<file path="src/rtl/ps2_game_pkg.sv">
// Shared scan-code constants and decoder state type for the PS/2 game-control block.
package ps2_game_pkg;

  localparam logic [7:0] SC_EXT   = 8'hE0;
  localparam logic [7:0] SC_BRK   = 8'hF0;
  localparam logic [7:0] SC_LEFT  = 8'h6B;
  localparam logic [7:0] SC_RIGHT = 8'h74;
  localparam logic [7:0] SC_A     = 8'h1C;
  localparam logic [7:0] SC_D     = 8'h23;
  localparam logic [7:0] SC_SPACE = 8'h29;
  localparam logic [7:0] SC_ESC   = 8'h76;

  localparam logic [7:0] SC_IGN_ACK    = 8'hFA;
  localparam logic [7:0] SC_IGN_BAT    = 8'hAA;
  localparam logic [7:0] SC_IGN_ECHO   = 8'hEE;
  localparam logic [7:0] SC_IGN_RESEND = 8'hFE;
  localparam logic [7:0] SC_IGN_PAUSE  = 8'hE1;

  typedef enum logic [1:0] {
    ST_IDLE,
    ST_EXT,
    ST_BRK,
    ST_EXT_BRK
  } dec_state_e;

  // Keyboard housekeeping bytes that never start or finish a key sequence.
  function automatic logic is_ignored(input logic [7:0] code);
    return (code == SC_IGN_ACK)    || (code == SC_IGN_BAT)    ||
           (code == SC_IGN_ECHO)   || (code == SC_IGN_RESEND) ||
           (code == SC_IGN_PAUSE);
  endfunction

endpackage

</file>
<file path="src/rtl/ps2_game_input_hold_stretch.sv">
// Turns make/break pulses into a key level guaranteed to stay high for MIN_HOLD cycles.
module hold_stretch #(
  parameter int MIN_HOLD = 8
) (
  input  logic clock,
  input  logic reset,
  input  logic make_i,
  input  logic brk_i,
  output logic level_o
);

  localparam int HW = $clog2(MIN_HOLD);

  logic          key_down_q, key_down_d;
  logic [HW-1:0] hold_q, hold_d;
  logic          level_q;

  always_comb begin
    key_down_d = key_down_q;
    hold_d     = (hold_q != '0) ? hold_q - HW'(1) : '0;
    if (make_i) begin
      key_down_d = 1'b1;
      hold_d     = HW'(MIN_HOLD - 1);
    end else if (brk_i) begin
      key_down_d = 1'b0;
    end
  end

  // The make cycle itself is covered by key_down_d; the old hold value covers the
  // following MIN_HOLD-1 cycles, so a make followed at once by a break still spans MIN_HOLD.
  always_ff @(posedge clock or negedge reset) begin
    if (!reset) begin
      key_down_q <= 1'b0;
      hold_q     <= '0;
      level_q    <= 1'b0;
    end else begin
      key_down_q <= key_down_d;
      hold_q     <= hold_d;
      level_q    <= key_down_d | (hold_q != '0);
    end
  end

  assign level_o = level_q;

endmodule

</file>
<file path="src/rtl/ps2_game_input.sv">
// Decodes the PS/2 scan-code byte stream into move_left/move_right/game_status levels.
module ps2_game_input
  import ps2_game_pkg::*;
#(
  parameter int MIN_HOLD       = 8,
  parameter int PREFIX_TIMEOUT = 1_000_000
) (
  input  logic       clock,
  input  logic       reset,
  input  logic       ps2_key_pressed,
  input  logic [7:0] ps2_out,
  output logic       move_left,
  output logic       move_right,
  output logic       game_status,
  output logic [7:0] last_code
);

  localparam int TW = (PREFIX_TIMEOUT > 2) ? $clog2(PREFIX_TIMEOUT) : 1;

  dec_state_e state_q, state_d;
  logic [TW-1:0] tmo_q, tmo_d;
  logic       pressed_q;
  logic       status_q, status_d;
  logic [7:0] last_q, last_d;
  logic       byte_evt;
  logic       key_done, key_ext, key_brk;
  logic       make_l, brk_l, make_r, brk_r;
  logic       is_l, is_r;

  assign byte_evt = ps2_key_pressed & ~pressed_q;

  always_comb begin
    state_d  = state_q;
    tmo_d    = '0;
    key_done = 1'b0;
    key_ext  = 1'b0;
    key_brk  = 1'b0;
    if (byte_evt) begin
      unique case (state_q)
        ST_IDLE: begin
          if (ps2_out == SC_EXT)      state_d = ST_EXT;
          else if (ps2_out == SC_BRK) state_d = ST_BRK;
          else if (!is_ignored(ps2_out)) key_done = 1'b1;
        end
        ST_EXT: begin
          if (ps2_out == SC_BRK) begin
            state_d = ST_EXT_BRK;
          end else begin
            state_d  = ST_IDLE;
            key_done = 1'b1;
            key_ext  = 1'b1;
          end
        end
        ST_BRK: begin
          state_d  = ST_IDLE;
          key_done = 1'b1;
          key_brk  = 1'b1;
        end
        ST_EXT_BRK: begin
          state_d  = ST_IDLE;
          key_done = 1'b1;
          key_ext  = 1'b1;
          key_brk  = 1'b1;
        end
        default: state_d = ST_IDLE;
      endcase
    end else if (state_q != ST_IDLE) begin
      // A lost byte after a prefix must not leave the decoder stuck half-way.
      if (tmo_q == TW'(PREFIX_TIMEOUT - 1)) state_d = ST_IDLE;
      else                                  tmo_d   = tmo_q + TW'(1);
    end
  end

  always_comb begin
    is_l     = key_ext ? (ps2_out == SC_LEFT)  : (ps2_out == SC_A);
    is_r     = key_ext ? (ps2_out == SC_RIGHT) : (ps2_out == SC_D);
    make_l   = key_done & ~key_brk & is_l;
    brk_l    = key_done &  key_brk & is_l;
    make_r   = key_done & ~key_brk & is_r;
    brk_r    = key_done &  key_brk & is_r;
    status_d = status_q;
    last_d   = last_q;
    if (key_done && !key_ext && !key_brk && ps2_out == SC_SPACE) status_d = 1'b1;
    if (key_done && !key_ext && !key_brk && ps2_out == SC_ESC)   status_d = 1'b0;
    if (key_done && (is_l || is_r ||
        (!key_ext && (ps2_out == SC_SPACE || ps2_out == SC_ESC))))
      last_d = ps2_out;
  end

  always_ff @(posedge clock or negedge reset) begin
    if (!reset) begin
      state_q   <= ST_IDLE;
      tmo_q     <= '0;
      pressed_q <= 1'b0;
      status_q  <= 1'b0;
      last_q    <= 8'h00;
    end else begin
      state_q   <= state_d;
      tmo_q     <= tmo_d;
      pressed_q <= ps2_key_pressed;
      status_q  <= status_d;
      last_q    <= last_d;
    end
  end

  hold_stretch #(.MIN_HOLD(MIN_HOLD)) u_hold_left (
    .clock   (clock),
    .reset   (reset),
    .make_i  (make_l),
    .brk_i   (brk_l),
    .level_o (move_left)
  );

  hold_stretch #(.MIN_HOLD(MIN_HOLD)) u_hold_right (
    .clock   (clock),
    .reset   (reset),
    .make_i  (make_r),
    .brk_i   (brk_r),
    .level_o (move_right)
  );

  assign game_status = status_q;
  assign last_code   = last_q;

endmodule

</file>
<file path="config.mk">
export PLATFORM = asap7
export DESIGN_NAME = ps2_game_input
export DESIGN_NICKNAME = d
export VERILOG_FILES = /design/src/rtl/ps2_game_pkg.sv /design/src/rtl/ps2_game_input_hold_stretch.sv /design/src/rtl/ps2_game_input.sv
export SDC_FILE = /design/constraint.sdc
export NUM_CORES = 1
export LEC_CHECK = 0
export BUFFER_PORTS_ARGS = -buffer_cell BUFx3_ASAP7_75t_R
export CAP_MARGIN = 10
export CORE_ASPECT_RATIO = 1.25
export CORE_MARGIN = 1
export CORE_UTILIZATION = 43
export CORNER = TC
export CTS_CLUSTER_SIZE = 12
export DETAILED_ROUTE_END_ITERATION = 8
export PLACE_DENSITY = 0.67
export SYNTH_ARGS = -nofsm -noshare
export SYNTH_HDL_FRONTEND = slang
export SYNTH_SLANG_ARGS = --single-unit
</file>
<file path="constraint.sdc">
# times in ps, capacitances in fF
create_clock -name clock -period 520 [get_ports clock]
set_input_delay 52 -clock clock [delete_from_list [all_inputs] [get_ports clock]]
set_output_delay 52 -clock clock [all_outputs]
set_load 10 [all_outputs]
</file>
### Yosys cells after proc, flatten, opt, wreduce, memory -nomap -nowiden

Index checks and enable logic that the tools add are counted.

* memories: 0
* output and inout bits: 11
* bits in latches: 0
* word-level logic and storage cells: 99
* register bits after elaboration: 42
* bits in read-only memories: 0
* bits in writable memories: 0

* $lt $le $gt $ge: 0
* bitwise operators: 11
* div/mod/pow operators: 0
* reductions and logical operators: 24
* $mul: 0
* multiplexer cells: 32
* eq/ne operators: 18
* add/subtract/negate cells: 3
* shift-type cells: 0

Operators by type and width (number)
* $mux W20: 3
* $eq A8 B8 Y1 const B: 7
* $eq A8 B7 Y1 const B: 3
* $add A20 B1 Y20 const B: 1
* $eq A20 B20 Y1 const B: 1
* $eq A8 B6 Y1 const B: 2
* $mux W1: 16
* $mux W2: 6
* $mux W3: 4
* $eq A8 B5 Y1 const B: 1
* $reduce_bool A2 Y1: 4
* $and A1 B1 Y1: 7
* $logic_or A1 B1 Y1: 7
* $logic_and A1 B1 Y1: 6
* $pmux W2 S3: 1
* $reduce_bool A3 Y1: 2
* $sub A3 B1 Y3 const B: 2
* $eq A2 B2 Y1 const B: 2
* $ne A4 B4 Y1 const B: 1
* $pmux W1 S3: 1
* $reduce_and A3 Y1: 1
* $eq A2 B1 Y1 const B: 1
* $logic_not A1 Y1: 2
* $logic_not A2 Y1: 1
* 4 further kinds: 6

### Depth between registers and ports, before layout

* word-level depth: 15
* mapped depth: 9
* depth with buffers taken out: 7

### Cells and area by module

From an unflattened synthesis, not the netlist that was laid out.

* cell total of the unflattened synthesis: 234
* area, all modules: 32.849 um^2

Modules (own cells, without submodules)
* ps2_game_input: cells each 198, area an instance 27.046 um^2, instances 1
* hold_stretch: cells each 18, area an instance 2.901 um^2, instances 2

### Least setup slack after synthesis

OpenSTA, ideal clock, no wires.

* kind: reg-to-reg
* start point: register tmo_q[0]
* end point: register tmo_q[17]
* clock period less this slack: 376.4 ps
* stages on the path, launching flop included: 9
* slack: 143.6 ps
* setup time: 18.5 ps
* buffers on the path: 1
* arrival: 357.9 ps
* cell sequence: DFFASRHQNx1 OR5x1 OR5x1 BUFx3 OR3x1 OR2x6 OR2x2 XOR2x2 AND2x4

* word-level cells in the longest chain between the ends: 4

Ends and longest elaborated chain
* start, declared: line ps2_game_input.sv:21 `logic [TW-1:0] tmo_q, tmo_d;`
* start signal, assigned: line ps2_game_input.sv:99 `tmo_q <= tmo_d;`
* $add A20 B1 Y20 / $eq A20 B20 Y1 (equally long branches): line ps2_game_input.sv:70, ps2_game_input.sv:69
* $mux W20 (*): line ps2_game_input.sv:69 `if (tmo_q == TW'(PREFIX_TIMEOUT - 1)) state_d = ST_IDLE;`
* $mux W20 (*): line ps2_game_input.sv:67 `end else if (state_q != ST_IDLE) begin`
* $mux W20 (*): line ps2_game_input.sv:38 `if (byte_evt) begin`
* via tmo_d[17]: line ps2_game_input.sv:21

The timed path passes the listed nets; every way through them passes the cells marked *.
A chain may end at the register's enable or synchronous reset.

### Worst setup path in the final report

Same ends and word-level chain as after synthesis.

==> run metrics <==
status finished, final reports clean; share of layout cells above drive strength 1 0.232; final setup violation count 0; Area growth syn-to-layout 17.4%; total number of vias 2411; ant diodes 0; Sum Neg Setup Slack 0 ps; sequential element share of the synthesized area 0.456; Port Buffer Count 21; drt wl/cell 1.51 um; H-tree depth 2; Slew headroom 0.551; Fin. Hold Viols 0; standard-cell rows 37; initial core utilization 0.438; DP HPWL about 450 um; unrepaired setup endpoints after global routing false; placed instance count 379; post-CTS sizing 0; top cell type by total area after synthesis DFFASRHQNx1; Ys Warns 1; clk sinks 42; Seq cells post-synth 42; Final Max Slew Viols 0; Place WS 126 ps; worst min-delay path category input port to async pin; Via density 6.21; Syn Std Cell Area 34.9 um^2; CTS tree built; post-route DRC violation count 0; root buf cell BUFx2; Async SR Flop Fraction 1.00; CTS Buf Count 5; Leak 28.8 nW; CP max stage delay 82 ps; max-cap check violation count 0; Crit. Startpoint tmo_q[0]$_DFF_PN0_; die height 12.1 um; Final Util 0.514; Clock transition at path regs 36 ps; first-pass GRT wire length 1020 um; Fmax achieved 2500 MHz; largest cells by area after synthesis DFFASRHQNx1, NAND2x1, AND3x1; vias in the first global route 2383; top-area cell type share of the netlist area 0.456; GRT Overall Usage 0.0635; r2r endpoint tmo_q[17]$_DFF_PN0_; crit path launch type flip-flop; Avg Inst Size Synth around 0.14 um^2; Chip Width ~10 um; Final period util 0.770; slew of the pin with the lowest slew margin 144 ps; critical-path cell list OR5x1, OR5x1, OR3x1, OR2x6, OR2x2, XOR2x2, AND2x4; Tmin final 400 ps; clock buffer depth 2; Mapped Cells between 200 and 300; WL final 584 um; register-to-register setup slack 120 ps; Clock Latency Late Sink around 54 ps; Pwr Density approximately 4800 mW/mm^2; critical path class flip-flop to flip-flop; Ports 22; peak supply drop around 0.0014 V; largest net degree at the start of global routing 43; Worst setup EP type flip-flop; ANT nets after route 0; DRT iter0 DRCs 36; RR Startpoint tmo_q[0]$_DFF_PN0_; Most used DFF post-synth DFFASRHQNx1; worst path required time ~560 ps; FF-to-FF path depth 7; CP max stage cell DFFASRHQNx1; First-pass DRT Iterations 4; Layout Nets about 320; fillers 447; CP most frequent cell OR5x1; CP arrival 439 ps; Clock Skew 4.89 ps; final cell count without fillers 388; largest fanout on the critical path 7; die area 122 um^2; Final WS setup 120 ps; Std-Cell Core Area 79.8 um^2; synth unique cells 33; GR Overflow Total 0; most frequent cells in the layout DFFASRHQNx1, TIEHIx1, INVx1; routability cong. 0.551
==> cell families after synthesis <==
kind of cell / share of synthesized area
AOI/OAI and AO/OA: 0.144
and+or+nand+nor: 0.327
buffers and inverters: 0.0584
DFF: 0.456
other: 0.00125
xor gates and xnor gates: 0.0138
==> how the worst max path moves through the flow <==
stage                                endpoint  cells after the start
after detailed placement  tmo_q[17]$_DFF_PN0_                      7
after floorplan           tmo_q[17]$_DFF_PN0_                      8
after CTS                 tmo_q[17]$_DFF_PN0_                      7
after global routing      tmo_q[17]$_DFF_PN0_                      7
after global placement    tmo_q[17]$_DFF_PN0_                      7
final                     tmo_q[17]$_DFF_PN0_                      7
==> area by class of cell <==
class / instances / area, um^2 / area share
Clock buffer: 8 / 0.816 / 0.0199
Inverter: 33 / 1.44 / 0.0352
Tie cell: 42 / 1.84 / 0.0448
Timing Repair Buffer: 22 / 1.91 / 0.0466
Sequential cell: 42 / 15.9 / 0.388
Multi-Input combinational cell: 167 / 16.9 / 0.413
Tap cell: 74 / 2.16 / 0.0526
==> power breakdown <==
part | leakage (nW) | switching [mW] | internal, mW
logic | 21.7 | 0.0384 | 0.0232
registers | 6.10 | 0.0110 | 0.0678
clock network | 0.955 | 0.0292 | 0.0261
==> sequential cells by signal (all words and copies together) (netlist names) <==
register,count
game_status,1
u_hold_left.level_o,1
u_hold_left.hold_q,3
last_code,8
u_hold_right.hold_q,3
u_hold_left.key_down_q,1
pressed_q,1
state_q,2
tmo_q,20
u_hold_right.level_o,1
u_hold_right.key_down_q,1
==> per-stage QoR <==
stage / power, mW / hold slack [ps] / area [um^2]
after floorplan: 0.131 / 30.8 / 36.7
after global placement: 0.142 / 60.1 / 40.1
after detailed placement: 0.143 / 60.3 / 40.1
after CTS: 0.197 / 7.48 / 41.0
after global routing: 0.204 / 5.96 / 41.0
final: 0.196 / 8.17 / 41.0
==> worst max-delay path, delay by kind of cell (launching register included) <==
kind             cells  cell delay, ps
AND/OR/NAND/NOR      6             266
flip-flops           1              82
XOR/XNOR             1              35
==> synthesized netlist by cell type (2+ instances only) <==
master	instances
AND2x2	15
AND3x1	23
AND4x1	6
AND5x1	4
AO21x1	15
AO32x1	2
AOI21x1	2
AOI22x1	2
BUFx2	7
DFFASRHQNx1	42
INVx1	33
NAND2x1	25
NAND3x1	3
NOR2x1	11
OA211x2	4
OA21x2	6
OAI21x1	9
OR2x2	9
OR3x1	9
OR4x1	5
OR5x1	6
XOR2x2	2
==> metal layers <==
layer | share of wire | vias to the layer above | global-route usage | routed length (um)
M1 | - | 945 | - | -
M6 | 0 | 0 | 0 | 0
M7 | 0 | - | 0 | 0
M3 | 0.55 | 102 | 0.136 | 323
M2 | 0.35 | 1343 | 0.131 | 205
M4 | 0.058 | 21 | 0.0156 | 34
M5 | 0.036 | 0 | 0.0267 | 21
==> what timing repair did <==
item | 4_1_cts | 5_1_grt
endpoints found under the hold margin | 1 | 0
setup buffers | 0 | 0
hold buffers | 1 | 0
(Power assumes the default switching activity.)
